--- src/rtl/systolic_result_drain_pkg.sv ---
// Shared types for the systolic result drain: drain FSM states, the width of
// the matrix-dimension field, and the helper that resolves the active
// dimension requested by the controller.
package systolic_result_drain_pkg;

    // Width of the active-dimension field (the n port and its counters).
    localparam int N_W = 4;

    typedef enum logic [1:0] {
        IDLE = 2'd0,
        RUN  = 2'd1,
        DONE = 2'd2
    } drain_state_t;

    // A requested dimension of 0, or one larger than the array, means "full array".
    function automatic logic [N_W-1:0] effective_n(input logic [N_W-1:0] n_req,
                                                   input logic [N_W-1:0] n_max);
        return ((n_req == '0) || (n_req > n_max)) ? n_max : n_req;
    endfunction

endpackage

--- src/rtl/systolic_result_drain_result_row_fifo.sv ---
// Aligned-row FIFO for the result drain. Holds whole N-lane rows, exposes the
// head row and the row behind it (so the writer can roll straight into the
// next row), and allows push and pop on the same edge even when full.
module result_row_fifo
    import systolic_result_drain_pkg::*;
#(
    parameter int N     = 4,
    parameter int WIDTH = 16,
    parameter int DEPTH = 4
) (
    input  logic                          clk,
    input  logic                          rst,
    input  logic                          clear,
    input  logic                          push,
    input  logic                          pop,
    input  logic [N-1:0][WIDTH-1:0]       push_row,
    output logic [N-1:0][WIDTH-1:0]       head_row,
    output logic [N-1:0][WIDTH-1:0]       next_row,
    output logic                          full,
    output logic                          empty,
    output logic [$clog2(DEPTH):0]        count
);

    localparam int AW    = $clog2(DEPTH);
    localparam int CNT_W = AW + 1;

    logic [AW-1:0]             wr_ptr_q, wr_ptr_d;
    logic [AW-1:0]             rd_ptr_q, rd_ptr_d;
    logic [CNT_W-1:0]          count_q, count_d;
    logic [AW-1:0]             rd_next_ptr;
    logic                      push_ok;
    logic                      pop_ok;
    logic [N-1:0][WIDTH-1:0]   mem_q [DEPTH];

    assign full        = (count_q == CNT_W'(DEPTH));
    assign empty       = (count_q == '0);
    assign count       = count_q;
    assign push_ok     = push && !clear && (!full || pop);
    assign pop_ok      = pop && !clear && !empty;
    assign rd_next_ptr = rd_ptr_q + AW'(1);
    assign head_row    = mem_q[rd_ptr_q];
    assign next_row    = mem_q[rd_next_ptr];

    // Pointer and occupancy update; a clear empties the FIFO in one edge.
    always_comb begin
        // NOTE: every signal assigned here gets a default first, so no path can leave it unassigned and infer a latch.
        wr_ptr_d = wr_ptr_q;
        rd_ptr_d = rd_ptr_q;
        count_d  = count_q;
        if (clear) begin
            wr_ptr_d = '0;
            rd_ptr_d = '0;
            count_d  = '0;
        end else begin
            if (push_ok) begin
                wr_ptr_d = wr_ptr_q + AW'(1);
            end
            if (pop_ok) begin
                rd_ptr_d = rd_ptr_q + AW'(1);
            end
            case ({push_ok, pop_ok})
                2'b10:   count_d = count_q + CNT_W'(1);
                2'b01:   count_d = count_q - CNT_W'(1);
                default: count_d = count_q;
            endcase
        end
    end

    // Pointer registers.
    always_ff @(posedge clk or negedge rst) begin
        if (!rst) begin
            // NOTE: sequential state uses non-blocking assignments so every flop samples pre-edge values.
            wr_ptr_q <= '0;
            rd_ptr_q <= '0;
            count_q  <= '0;
        end else begin
            wr_ptr_q <= wr_ptr_d;
            rd_ptr_q <= rd_ptr_d;
            count_q  <= count_d;
        end
    end

    // Row storage.
    // NOTE: the storage array is deliberately not reset; emptiness is defined by the pointers alone.
    always_ff @(posedge clk) begin
        if (push_ok) begin
            mem_q[wr_ptr_q] <= push_row;
        end
    end

endmodule

--- src/rtl/systolic_result_drain.sv ---
// Systolic result drain: deskews the diagonal PE-matrix column outputs into
// aligned rows, queues them in a small row FIFO and serialises the active
// n x n block into single-element memory writes from the latched C base.
// Optional build macro DRAIN_RELU_EN clamps negative elements to zero at the
// write register; addressing and timing are the same either way.
module systolic_result_drain
    import systolic_result_drain_pkg::*;
#(
    parameter int N          = 4,
    parameter int WIDTH      = 16,
    parameter int ADDR_W     = 12,
    parameter int FIFO_DEPTH = 4
) (
    input  logic                        clk,
    input  logic                        rst,
    input  logic                        start,
    input  logic [ADDR_W-1:0]           base_addr,
    input  logic [N_W-1:0]              n,
    input  logic [N-1:0][WIDTH-1:0]     result_col,
    input  logic                        result_valid,
    input  logic                        mem_ready,
    output logic                        mem_write,
    output logic signed [WIDTH-1:0]     mem_data_write,
    output logic [ADDR_W-1:0]           mem_addr,
    output logic                        busy,
    output logic                        done,
    output logic                        overflow
);

    localparam int             LANE_W = (N > 1) ? $clog2(N) : 1;
    localparam int             CNT_W  = $clog2(FIFO_DEPTH) + 1;
    localparam logic [N_W-1:0] N_MAX  = N_W'(N);

    drain_state_t              state_q, state_d;
    logic [ADDR_W-1:0]         addr_ptr_q, addr_ptr_d;
    logic [N_W-1:0]            n_eff_q, n_eff_d;
    logic [N_W-1:0]            col_q, col_d;
    logic [N_W-1:0]            row_q, row_d;
    logic [N_W-1:0]            rows_in_q, rows_in_d;
    logic                      mem_write_q, mem_write_d;
    logic [WIDTH-1:0]          data_q, data_d;
    logic [ADDR_W-1:0]         addr_q, addr_d;
    logic                      busy_q, busy_d;
    logic                      done_q, done_d;
    logic                      overflow_q, overflow_d;

    logic [N-2:0]              vld_q, vld_d;
    logic                      valid_in;
    logic                      aligned_valid;
    logic [N-1:0][WIDTH-1:0]   aligned_row;

    logic                      fifo_clear;
    logic                      fifo_push;
    logic                      fifo_pop;
    logic                      fifo_full;
    logic                      fifo_empty;
    logic [CNT_W-1:0]          fifo_count;
    logic [N-1:0][WIDTH-1:0]   head_row;
    logic [N-1:0][WIDTH-1:0]   next_row;

    logic                      fire;
    logic [N_W-1:0]            last_idx;
    logic [N_W-1:0]            col_next;
    logic [ADDR_W-1:0]         addr_next;

    // Element transform applied on the way into the write data register.
    function automatic logic [WIDTH-1:0] drain_elem(input logic [WIDTH-1:0] x);
`ifdef DRAIN_RELU_EN
        return x[WIDTH-1] ? '0 : x;
`else
        return x;
`endif
    endfunction

    // Rows that start outside a running job never enter the deskew pipeline.
    assign valid_in      = result_valid && (state_q == RUN);
    assign aligned_valid = vld_q[N-2];

    // Lane N-1 arrives last, so it joins the aligned row straight from the input.
    assign aligned_row[N-1] = result_col[N-1];

    for (genvar i = 0; i < N - 1; i++) begin : g_skew
        localparam int STAGES = N - 1 - i;
        logic [STAGES-1:0][WIDTH-1:0] stg_q, stg_d;

        // Shift lane i through its N-1-i delay stages.
        always_comb begin
            stg_d[0] = result_col[i];
            for (int s = 1; s < STAGES; s++) begin
                stg_d[s] = stg_q[s-1];
            end
        end

        // Lane i delay registers.
        always_ff @(posedge clk or negedge rst) begin
            if (!rst) begin
                stg_q <= '0;
            end else begin
                stg_q <= stg_d;
            end
        end

        assign aligned_row[i] = stg_q[STAGES-1];
    end

    // Delay the lane-0 valid by N-1 stages so it lines up with the full row.
    always_comb begin
        vld_d[0] = valid_in;
        for (int s = 1; s < N - 1; s++) begin
            vld_d[s] = vld_q[s-1];
        end
    end

    // Valid delay registers.
    always_ff @(posedge clk or negedge rst) begin
        if (!rst) begin
            vld_q <= '0;
        end else begin
            vld_q <= vld_d;
        end
    end

    result_row_fifo #(
        .N     (N),
        .WIDTH (WIDTH),
        .DEPTH (FIFO_DEPTH)
    ) u_fifo (
        .clk      (clk),
        .rst      (rst),
        .clear    (fifo_clear),
        .push     (fifo_push),
        .pop      (fifo_pop),
        .push_row (aligned_row),
        .head_row (head_row),
        .next_row (next_row),
        .full     (fifo_full),
        .empty    (fifo_empty),
        .count    (fifo_count)
    );

    assign fire      = mem_write_q && mem_ready;
    assign last_idx  = n_eff_q - N_W'(1);
    assign col_next  = col_q + N_W'(1);
    assign addr_next = addr_ptr_q + ADDR_W'(1);

    // Drain FSM: job start, element sequencing, row acceptance and overflow.
    always_comb begin
        state_d     = state_q;
        addr_ptr_d  = addr_ptr_q;
        n_eff_d     = n_eff_q;
        col_d       = col_q;
        row_d       = row_q;
        rows_in_d   = rows_in_q;
        mem_write_d = mem_write_q;
        data_d      = data_q;
        addr_d      = addr_q;
        overflow_d  = overflow_q;
        fifo_clear  = 1'b0;
        fifo_push   = 1'b0;
        fifo_pop    = 1'b0;

        case (state_q)
            IDLE: begin
                if (start) begin
                    addr_ptr_d = base_addr;
                    n_eff_d    = effective_n(n, N_MAX);
                    col_d      = '0;
                    row_d      = '0;
                    rows_in_d  = '0;
                    overflow_d = 1'b0;
                    fifo_clear = 1'b1;
                    state_d    = RUN;
                end
            end

            RUN: begin
                if (fire) begin
                    addr_ptr_d = addr_next;
                    if (col_q == last_idx) begin
                        // Row finished: retire it and roll into the next one if it is already queued.
                        fifo_pop = 1'b1;
                        col_d    = '0;
                        if (row_q == last_idx) begin
                            mem_write_d = 1'b0;
                            state_d     = DONE;
                        end else begin
                            row_d = row_q + N_W'(1);
                            if (fifo_count >= CNT_W'(2)) begin
                                mem_write_d = 1'b1;
                                data_d      = drain_elem(next_row[0]);
                                addr_d      = addr_next;
                            end else begin
                                mem_write_d = 1'b0;
                            end
                        end
                    end else begin
                        col_d       = col_next;
                        mem_write_d = 1'b1;
                        data_d      = drain_elem(head_row[col_next[LANE_W-1:0]]);
                        addr_d      = addr_next;
                    end
                end else if (!mem_write_q && !fifo_empty) begin
                    mem_write_d = 1'b1;
                    data_d      = drain_elem(head_row[col_q[LANE_W-1:0]]);
                    addr_d      = addr_ptr_q;
                end

                // A row meeting a full FIFO is flagged even if it would have been surplus;
                // otherwise only the first n_eff rows of the job are kept.
                if (aligned_valid) begin
                    if (fifo_full && !fifo_pop) begin
                        overflow_d = 1'b1;
                    end else if (rows_in_q < n_eff_q) begin
                        fifo_push = 1'b1;
                        rows_in_d = rows_in_q + N_W'(1);
                    end
                end
            end

            DONE: begin
                mem_write_d = 1'b0;
                state_d     = IDLE;
            end

            default: begin
                mem_write_d = 1'b0;
                state_d     = IDLE;
            end
        endcase

        busy_d = (state_d == RUN);
        done_d = (state_d == DONE);
    end

    // Drain FSM and write-port registers.
    always_ff @(posedge clk or negedge rst) begin
        if (!rst) begin
            state_q     <= IDLE;
            addr_ptr_q  <= '0;
            n_eff_q     <= '0;
            col_q       <= '0;
            row_q       <= '0;
            rows_in_q   <= '0;
            mem_write_q <= 1'b0;
            data_q      <= '0;
            addr_q      <= '0;
            busy_q      <= 1'b0;
            done_q      <= 1'b0;
            overflow_q  <= 1'b0;
        end else begin
            state_q     <= state_d;
            addr_ptr_q  <= addr_ptr_d;
            n_eff_q     <= n_eff_d;
            col_q       <= col_d;
            row_q       <= row_d;
            rows_in_q   <= rows_in_d;
            mem_write_q <= mem_write_d;
            data_q      <= data_d;
            addr_q      <= addr_d;
            busy_q      <= busy_d;
            done_q      <= done_d;
            overflow_q  <= overflow_d;
        end
    end

    assign mem_write      = mem_write_q;
    assign mem_data_write = data_q;
    assign mem_addr       = addr_q;
    assign busy           = busy_q;
    assign done           = done_q;
    assign overflow       = overflow_q;

endmodule
--- config.mk ---
export PLATFORM = ihp-sg13g2
export DESIGN_NAME = systolic_result_drain
export DESIGN_NICKNAME = d
export VERILOG_FILES = /design/src/rtl/systolic_result_drain_pkg.sv /design/src/rtl/systolic_result_drain_result_row_fifo.sv /design/src/rtl/systolic_result_drain.sv
export SDC_FILE = /design/constraint.sdc
export NUM_CORES = 1
export LEC_CHECK = 0
export ABC_AREA = 0
export BUFFER_PORTS_ARGS = -buffer_cell sg13g2_buf_4
export CAP_MARGIN = 20
export CORE_UTILIZATION = 34
export DETAILED_ROUTE_END_ITERATION = 8
export PLACE_DENSITY = 0.57
export SLEW_MARGIN = 5
export SYNTH_ARGS = -nofsm -noshare
export SYNTH_HDL_FRONTEND = slang
export SYNTH_SLANG_ARGS = --single-unit
--- constraint.sdc ---
create_clock -name clk -period 3.35 [get_ports clk]
set_input_delay 0.335 -clock clk [delete_from_list [all_inputs] [get_ports clk]]
set_output_delay 0.335 -clock clk [all_outputs]
set_load 0.03 [all_outputs]
==> results of run 1 <==
==> where the power goes <==
group | internal, mW | switching [mW] | total (mW)
combinational | 3.20 | 2.50 | 5.70
clock | 2.84 | 1.48 | 4.32
sequential | 9.43 | 0.801 | 10.2
==> cell usage after synthesis, types with 2 or more instances <==
cell / n / area share (%)
nand3_1: 16 / 0.42
mux2_1: 286 / 15
inv_1: 16 / 0.25
a21o_1: 21 / 0.78
buf_2: 6 / 0.16
xnor2_1: 20 / 0.85
mux4_1: 80 / 8.9
o21ai_1: 43 / 1.1
or3_1: 3 / 0.11
nand2b_1: 7 / 0.19
or4_1: 2 / 0.085
a221oi_1: 3 / 0.13
nand4_1: 5 / 0.16
nand3b_1: 4 / 0.15
or2_1: 5 / 0.13
xor2_1: 6 / 0.25
nor3_1: 8 / 0.21
buf_16: 19 / 2.5
and2_1: 24 / 0.64
nor2_1: 25 / 0.53
and3_1: 5 / 0.19
a21oi_1: 33 / 0.87
buf_8: 12 / 0.83
buf_1: 58 / 1.2
nor4_1: 2 / 0.064
nand2_1: 23 / 0.49
buf_4: 9 / 0.38
nor2b_1: 7 / 0.19
dfrbpq_1: 421 / 60
a22oi_1: 87 / 2.8
==> layout make-up <==
| class | instances | area (sq um) | area share [%] |
|---|---|---|---|
| sequential | 421 | 20600 | 51.3 |
| clock buffer | 66 | 2970 | 7.40 |
| timing repair buffer | 267 | 2810 | 7.00 |
| multi-input combinational | 718 | 11800 | 29.4 |
| inverter | 16 | 87.1 | 0.217 |
| tie | 256 | 1860 | 4.62 |
==> flip-flops by register name, indices dropped and copies added, names as in the netlist, 2 cells and up <==
register / cells
u_fifo.mem_q: 256
g_skew.stg_d: 48
aligned_row: 32
g_skew.stg_q: 16
mem_data_write: 16
addr_ptr_q: 12
mem_addr: 12
col_q: 4
row_q: 4
rows_in_q: 4
n_eff_q: 3
u_fifo.count: 3
vld_q: 3
u_fifo.rd_ptr_q: 2
u_fifo.wr_ptr_q: 2
==> how the worst max path moves through the flow <==
stage | from | to | slack, ps | depth (start not counted)
3_5_place_dp | n_eff_q[1]$_DFFE_PN0P_ | u_fifo.mem_q[3][30]$_DFFE_PP_ | 780 | 9
2_1_floorplan | col_q[0]$_DFFE_PN0P_ | u_fifo.mem_q[2][10]$_DFFE_PP_ | 1680 | 13
4_1_cts | n_eff_q[1]$_DFFE_PN0P_ | u_fifo.mem_q[3][12]$_DFFE_PP_ | 760 | 9
6_report | n_eff_q[1]$_DFFE_PN0P_ | u_fifo.mem_q[3][30]$_DFFE_PP_ | 810 | 9
3_3_place_gp | col_q[0]$_DFFE_PN0P_ | u_fifo.mem_q[3][30]$_DFFE_PP_ | 900 | 9
5_1_grt | n_eff_q[1]$_DFFE_PN0P_ | u_fifo.mem_q[3][12]$_DFFE_PP_ | 570 | 9
==> worst max-delay path, stage by stage (launching register included) <==
cell	delay (ps)
dfrbpq_1	220
buf_1	130
nor3_1	170
a221oi_1	260
o21ai_1	290
and3_1	220
nand3_1	480
buf_2	290
buf_1	200
mux2_1	170
==> routing by layer <==
layer | part of all wire, % | global-route usage [%] | up-vias
Metal5 | 0.011 | 0 | -
Metal1 | - | - | 5795
Metal4 | 0.88 | 0 | 4
Metal2 | 51 | 14.3 | 5003
Metal3 | 49 | 11.7 | 102
==> through the flow <==
step | total power [mW] | utilization [%]
6_report | 20.2 | 40.4
3_5_place_dp | 16.0 | 37.4
3_3_place_gp | 15.9 | 37.4
4_1_cts | 20.4 | 40.4
5_1_grt | 21.2 | 40.4
2_1_floorplan | 14.6 | -
==> logic make-up (layout without fill, tap and decap cells) <==
kind of cell / after synthesis / after routing
XOR/XNOR: 26 / 26
AO/OA/AOI/OAI: 187 / 187
AND/OR/NAND/NOR: 139 / 139
buffers and inverters: 120 / 349
multiplexers: 366 / 366
other: 1 / 256
flip-flops: 421 / 421
==> reports/metrics.cfg, run 1 <==
[run_status]
run_status=completed

[setup_path]
setup.worst_path.class=reg -> reg
r2r-start=n_eff_q[1]$_DFFE_PN0P_
end_kind=register
r2r_cells=9
worstPathMaxFanout=8
cp.required_ps=3520
reg2reg_slack_ps=810
r2r-end=u_fifo.mem_q[3][30]$_DFFE_PP_
worstPathArrival_ps=2710
cp-start-kind=register

[synth]
synth-seq-area-share_pct=60.2
synth_compound_area_share_pct=5.67
synth_xor_area_share_pct=1.10
synth.distinct_cells=34
syn_avg_cell_area_sq_um=27.2
ys.flop_type=dfrbpq_1
ys_warn_count=1
yosys.area_share.simple_pct=3.67
synth_cells=1260
synth-seq-cells=421
synth.area.mux_share_pct=24.0
synth_area_sq_um=34300
synth_comb_area_leader=multiplexers

[floorplanning]
io_pins=117
nWellTaps=0
core_sq_um=99500
die_h_um=353
die_area_sq_um=124000
rows=83
initial_core_util_pct=34.4
die_w_um=353

[cts]
clk_latency_ps=290
clk_pin_slew_ps=30
hold_buffers=0
clockBufferDepth=3
htreeDepth=3
cts_setup_buffers=0
clockRootBuffer=buf_16
cts_tree=done
clkSinkCount=421
cts_resized=0
cts_made_buffers=62

[detailed_routing]
drt_wl_total_um=61300
routedLengthmetal2_um=31000
drt-initial-drc-count=429
drt_pass1_iterations=4
avgRoutedWirePerCell_um=35.1
wl_metal4_um=539
drc=0
drtAntennaViolNets=0
via_per_inst=6.25
vias=10900
wl_metal3_um=29700

[sta]
clock.fmax_ghz=0.393
drv_slew=0
worstMarginPinSlew_ps=558
clock_skew_ps=10.8
rsz0062_at_grt=no
hold_viol=0
worst_slack_ps=806
max-slew-margin-rel_pct=77.7
final-setup-viol-count=0
hold_ws_ps=134
min_period_over_period_pct=75.9
drv_fanout=0
min_period_ps=2540
fin_setup_tns_ps=0

[run]
drv_cap=0

[global_route]
grt_pass1_vias=12100
grt_usage_pct=6.46
grt_max_degree=9
grt_pass1_wl_um=91900
antenna_found_initial=0
gr-total-overflow=0

[place]
post-place-ws_ps=777
port-buffer-count=116
hpwlAfterDp_um=46600
placed_cell_area_sq_um=37200
place.gp.congestion=0.487
dp.cells=1678

[hold_path]
min_from=result_col[27]
whs_path_depth=1
hold_class=in -> reg
hold_end=g_skew[1].stg_d[27]$_DFF_PN0_

[final_layout]
final_nets=1827
num_antenna_cells=0
drive_above_1_share_pct=11.5
layout.cells.non_filler=1744
fin_area_sq_um=40200
area_growth_pct=17.2
layout_commonest_cell=dfrbpq_1
fillers=5726
layout_common_cells=dfrbpq_1, mux2_1, tiehi, buf_1, buf_4

[power]
power_leakage_nw=4020
p_per_area_nw_per_um2=504
peakVddDrop_uv=6490

No activity file was read; power rests on OpenSTA's default activity.
==> run 2: changes to the inputs <==
--- a/config.mk
+++ b/config.mk
@@ -5,12 +5,12 @@
 export SDC_FILE = /design/constraint.sdc
 export NUM_CORES = 1
 export LEC_CHECK = 0
-export ABC_AREA = 0
+export ABC_AREA = 1
 export BUFFER_PORTS_ARGS = -buffer_cell sg13g2_buf_4
 export CAP_MARGIN = 20
 export CORE_UTILIZATION = 34
 export DETAILED_ROUTE_END_ITERATION = 8
-export PLACE_DENSITY = 0.57
+export PLACE_DENSITY = 0.59
 export SLEW_MARGIN = 5
 export SYNTH_ARGS = -nofsm -noshare
 export SYNTH_HDL_FRONTEND = slang
==> constraint.sdc (replaced) <==
create_clock -name clk -period 2.1 [get_ports clk]
set_input_delay 0.21 -clock clk [delete_from_list [all_inputs] [get_ports clk]]
set_output_delay 0.21 -clock clk [all_outputs]
set_load 0.03 [all_outputs]
==> run 2 against run 1 <==
  * First-iteration DRC count grew 82%
  * Clock power is 59% higher
  * Global-route usage up 0.86 points
  * Utilization up 1.0 points
  * Setup slack got worse by 690 ps
  * Design area rose by 6.8%
==> reports/metrics.cfg, run 2 <==
[run_status]
run_status=completed

[setup_path]
end_kind=register
worstPathMaxFanout=8
setup.worst_path.class=reg -> reg
cp-start-kind=register
worstPathArrival_ps=2140
cp.required_ps=2260

[synth]
ys.flop_type=dfrbpq_1
ys_warn_count=1
synth-seq-cells=421
synth_commonest_cells=o21ai_1, dfrbpq_1, nand2_1
syn_avg_cell_area_sq_um=17.0
synth-seq-area-share_pct=58.1
synth_cells=2087
synth.distinct_cells=35
yosysMostFrequentCell=o21ai_1
synth_area_leaders=dfrbpq_1, o21ai_1, nand2_1, a21oi_1, inv_1
synth_top_area_share_pct=58.1
synth_area_sq_um=35500
yosys.area.top_type=dfrbpq_1

[hold_path]
hold_class=in -> reg

[detailed_routing]
drc=0
avgRoutedWirePerCell_um=27.0
drtAntennaViolNets=0
via_per_inst=5.82
vias=15600
drt-initial-drc-count=782
drt_wl_total_um=72500
drt_pass1_iterations=5

[sta]
drv_slew=0
hold_ws_ps=98.4
min_period_ps=1980
final-setup-viol-count=0
clock_skew_ps=9.89
worstMarginPinSlew_ps=384
max-slew-margin-rel_pct=84.7
clock.fmax_ghz=0.505
fin_setup_tns_ps=0
drv_fanout=0
min_period_over_period_pct=94.3
hold_viol=0

[cts]
htreeDepth=3
clockRootBuffer=buf_16
clkSinkCount=421
clockBufferDepth=3
clk_latency_ps=290
clk_pin_slew_ps=30
cts_made_buffers=62
cts_tree=done

[final_layout]
num_antenna_cells=0
layout_common_cells=o21ai_1, dfrbpq_1, nand2_1, tiehi, buf_1
drive_above_1_share_pct=10.2
largest_reg_flops=256
top_register=u_fifo.mem_q
multi_input_area_sq_um=11700
area_growth_pct=20.9
seq_area_sq_um=20600
layout_commonest_cell=o21ai_1
fillers=6356
final_nets=2768

[floorplanning]
rows=85
initial_core_util_pct=34.2
die_w_um=358
die_h_um=358
core_sq_um=104000
nWellTaps=0
die_area_sq_um=128000
io_pins=117

[place]
place.gp.congestion=0.492
hpwlAfterDp_um=56900
port-buffer-count=116

[power]
seq_power_share_pct=50.0
power_leakage_nw=4040
switching_share_pct=28.4
share_comb_of_total_power_pct=28.0
clkPwrFrac_pct=21.9
p_sw_mw=8.91
p_per_area_nw_per_um2=730
peakVddDrop_uv=12700
internal_power_mw=22.4

[global_route]
grt_usage_pct=7.31
grt_max_degree=9
gr-total-overflow=0
grt_pass1_vias=16200
antenna_found_initial=0
grt_pass1_wl_um=110000

[run]
drv_cap=0

run 2: cell type report:
cell class	count	share of cell area, %
sequential	421	48.1
timing repair buffer	431	10.9
multi-input combinational	1315	27.3
inverter	196	2.54
tie	256	4.33
clock buffer	66	6.93
run 2: repair_timing:
| item | 4_1_cts | 5_1_grt |
|---|---|---|
| setup endpoints to repair | 113 | 154 |
| pin swaps | 0 | 1 |
| hold buffers | 48 | 1 |
| endpoints found under the hold margin | 48 | 1 |
| gates resized for setup | 0 | 8 |
| setup buffers | 1 | 1 |
run 2: power by group through the flow:
| stage | registers (mW) | logic (mW) | clock network (mW) |
|---|---|---|---|
| after floorplan | 15.5 | 5.88 | 0 |
| after global placement | 15.7 | 8.43 | 0 |
| after detailed placement | 15.7 | 8.62 | 0 |
| after CTS | 15.7 | 8.74 | 6.97 |
| after global routing | 15.9 | 9.78 | 7.24 |
| final | 15.7 | 8.78 | 6.87 |
run 2: cells by family (layout without fill, tap and decap cells):
| kind of cell | count (synthesis) | after routing | share of synthesized area (%) |
|---|---|---|---|
| AOI/OAI and AO/OA | 669 | 669 | 17.8 |
| and+or+nand+nor | 614 | 614 | 13.7 |
| DFF | 421 | 421 | 58.1 |
| buffers and inverters | 350 | 693 | 8.91 |
| muxes | 17 | 17 | 0.869 |
| xor gates and xnor gates | 15 | 15 | 0.614 |
| other | 1 | 256 | 0.0205 |
run 2: critical path: stages, from the launching register on:
cell and delay, ps:
dfrbpq_1 250, nor2_2 120, nand2_2 90, nand2_2 60, nand2_1 50, nand2_1 50, nand4_1 140, buf_4 120
nand2_2 40, nand3_1 70, buf_4 120, inv_2 50, nand3_1 100, buf_4 140, buf_1 160, buf_1 170
o21ai_1 100
run 2: stage by stage:
stage          total power, mW  instance area (sq um)  setup WS [ps]  cells  utilization, %
5_1_grt                   32.9                  42900          -28.8   2685            41.4
3_3_place_gp              24.1                  39100          -15.0   2568            37.7
3_5_place_dp              24.4                  39100          -71.9   2568            37.7
4_1_cts                   31.4                  42900           48.5   2683            41.4
2_1_floorplan             21.4                  37300            567   2342               -
6_report                  31.3                  42900            119   2685            41.4
run 2: final timing paths:
kind	startpoint	slack, ps	to	cells after the start
hold / removal	base_addr[0]	100	addr_ptr_q[0]$_DFFE_PN0P_	3
min in group asynchronous	rst	340	g_skew[0].stg_d[19]$_DFF_PN0_	2
max in group asynchronous	rst	1260	mem_data_write[1]$_DFFE_PN0P_	4
setup reg to reg	n_eff_q[0]$_DFFE_PN0P_	120	u_fifo.mem_q[0][3]$_DFFE_PP_	16
setup / recovery	n_eff_q[0]$_DFFE_PN0P_	120	u_fifo.mem_q[0][3]$_DFFE_PP_	16
hold reg to reg	g_skew[0].stg_d[17]$_DFF_PN0_	190	g_skew[0].stg_d[33]$_DFF_PN0_	0
run 2: routing by layer:
| layer | part of all wire (%) | track usage, % | routed length [um] |
|---|---|---|---|
| Metal2 | 50 | 16.6 | 36500 |
| Metal3 | 47 | 12.8 | 34300 |
| Metal4 | 2.3 | 0.109 | 1660 |
| Metal5 | 0.0041 | 0 | 3 |
==> run 3: changes to the inputs <==
--- a/config.mk
+++ b/config.mk
@@ -5,10 +5,10 @@
 export SDC_FILE = /design/constraint.sdc
 export NUM_CORES = 1
 export LEC_CHECK = 0
-export ABC_AREA = 1
 export BUFFER_PORTS_ARGS = -buffer_cell sg13g2_buf_4
 export CAP_MARGIN = 20
 export CORE_UTILIZATION = 34
+export CTS_CLUSTER_DIAMETER = 30
 export DETAILED_ROUTE_END_ITERATION = 8
 export PLACE_DENSITY = 0.59
 export SLEW_MARGIN = 5
==> run 3 against run 2 <==
  * Global-route usage decreased by 0.31 points
  * Largest cell class unchanged
  * Critical endpoint is now mem_addr[10]$_DFFE_PN0P_
  * Die area decreased by 3.1%
  * Power increased by 37%
  * Wire length decreased by 9.7%
  * The run now ends with fanout limit unresolved
  * Sequential share of layout area decreased by 4.9 points
  * Largest power group is now clock
  * Flip-flop and latch count unchanged
  * First-iteration DRC count decreased by 23%
==> reports/metrics.cfg, run 3 (same netlist as run 1, synthesis figures left out) <==
[run_status]
run_status=finished, violations left
violations=fanout limit

[final_layout]
drive_above_1_share_pct=19.9
multi_input_area_sq_um=11800
largest_reg_flops=256
num_antenna_cells=0
area_growth_pct=39.4
fillers=5302
final_nets=2040
postLayoutCoreUtil_pct=48.0
top_register=u_fifo.mem_q
layout_common_cells=dfrbpq_1, mux2_1, tiehi, buf_16, buf_4
seq_area_sq_um=20600
layout_commonest_cell=dfrbpq_1

[floorplanning]
core_sq_um=99500
die_area_sq_um=124000
die_h_um=353
io_pins=117
initial_core_util_pct=34.4
nWellTaps=0
die_w_um=353
rows=83

[cts]
cts_tree=done
clkSinkCount=421
clockBufferDepth=4
htreeDepth=5
clk_latency_ps=400
cts_made_buffers=174
clk_pin_slew_ps=20
clockRootBuffer=buf_16

[setup_path]
crit_start=n_eff_q[1]$_DFFE_PN0P_
worstPathArrival_ps=2170
r2r-start=n_eff_q[1]$_DFFE_PN0P_
cp-start-kind=register
r2r_cells=10
cpMostUsedCell=buf_1
end_kind=register
max_stage_delay_ps=220
worstPathMaxFanout=8
r2r-end=mem_addr[10]$_DFFE_PN0P_
setup.worst_path.class=reg -> reg
cp_cell_sequence=buf_1 > nand3b_1 > o21ai_1 > a221oi_1 > buf_1 > nor2_1 > a221oi_1 > buf_1 > buf_2 > mux2_1
cp.required_ps=2380
reg2reg_slack_ps=220
cp-endpoint=mem_addr[10]$_DFFE_PN0P_
crit_slowest_cell=dfrbpq_2

[run]
drv_cap=0

[detailed_routing]
drt-initial-drc-count=600
drt_pass1_iterations=5
vias=11900
drtAntennaViolNets=0
drc=0
wl_metal3_um=30600
avgRoutedWirePerCell_um=32.2
top_layer_used=Metal5
wl_metal4_um=709
drt_wl_total_um=65500
via_per_inst=5.84
routedLengthmetal2_um=34100

[sta]
clock.fmax_ghz=0.531
hold_ws_ps=60.3
final-setup-viol-count=0
drv_fanout=1
fin_setup_tns_ps=0
min_period_over_period_pct=89.6
clock_skew_ps=28.7
hold_viol=0
drv_slew=0
worstMarginPinSlew_ps=383
max-slew-margin-rel_pct=84.7
worst_slack_ps=217
min_period_ps=1880

[power]
peakVddDrop_uv=11600
power_leakage_nw=3720
power_mw=42.9
p_per_area_nw_per_um2=897

[hold_path]
hold_class=in -> reg

[place]
post-place-ws_ps=98.2
port-buffer-count=116
hpwlAfterDp_um=47900
place.gp.congestion=0.491

[global_route]
gr-total-overflow=0
grt_pass1_vias=13000
grt_usage_pct=7.00
grt_max_degree=17
antenna_found_initial=2
grt_pass1_wl_um=98300

-- run 3: changes by cell type in the layout (fill, tap and decap cells not counted), moves of 107 or more --
cell | before | now
o21ai_1 | 433 | 43
inv_1 | 186 | 47
nand2_1 | 365 | 22
a21oi_1 | 140 | 33
mux2_1 | 17 | 286
buf_16 | 65 | 180
-- run 3: worst min path at each step --
stage	end	cells after the start	from
final	u_fifo.mem_q[2][58]$_DFFE_PP_	2	result_col[58]
after global routing	u_fifo.mem_q[2][58]$_DFFE_PP_	2	result_col[58]
after CTS	addr_ptr_q[11]$_DFFE_PN0P_	3	base_addr[11]
after detailed placement	vld_q[1]$_DFF_PN0_	0	vld_q[0]$_DFF_PN0_
after global placement	aligned_row[3]$_DFF_PN0_	0	g_skew[0].stg_d[35]$_DFF_PN0_
after floorplan	aligned_row[0]$_DFF_PN0_	0	g_skew[0].stg_d[32]$_DFF_PN0_
-- run 3: report_power, final --
group	switching, mW	total [mW]	internal (mW)
combinational	3.99	9.33	5.34
clock	4.16	17.2	13.0
sequential	1.31	16.4	15.1
total	9.46	42.9	33.4
-- run 3: cell type report --
type / count / area share, %
Clock inverter: 62 / 0.884
Timing Repair Buffer: 368 / 9.40
Clock buffer: 194 / 17.8
Multi-Input combinational cell: 718 / 24.7
Tie cell: 256 / 3.89
Sequential cell: 421 / 43.1
Inverter: 16 / 0.182
-- run 3: repair_timing --
action                                  CTS  global route
resized for setup                         0            16
hold buffers                             66            17
hold endpoints to repair                 96            20
setup buffers                             0             1
endpoints found under the setup margin    0           177
-- run 3: stage by stage --
step | area (sq um) | cells
after CTS | 47500 | 2017
after global placement | 37500 | 1695
final | 47800 | 2035
after detailed placement | 37500 | 1695
after floorplan | 36100 | 1515
after global routing | 47800 | 2035
-- run 3: layer usage --
| metal | GRT usage, % | vias to the layer above |
|---|---|---|
| Metal5 | 0 | - |
| Metal4 | 0 | 4 |
| Metal3 | 11.9 | 150 |
| Metal2 | 16.4 | 5393 |
| Metal1 | - | 6339 |
-- run 3: worst max-delay path, delay by kind of cell, from the launching register on --
family | cells | cell delay, ps
buffers and inverters | 4 | 700
AO/OA/AOI/OAI | 3 | 440
flip-flops | 1 | 220
AND/OR/NAND/NOR | 2 | 200
multiplexers | 1 | 190
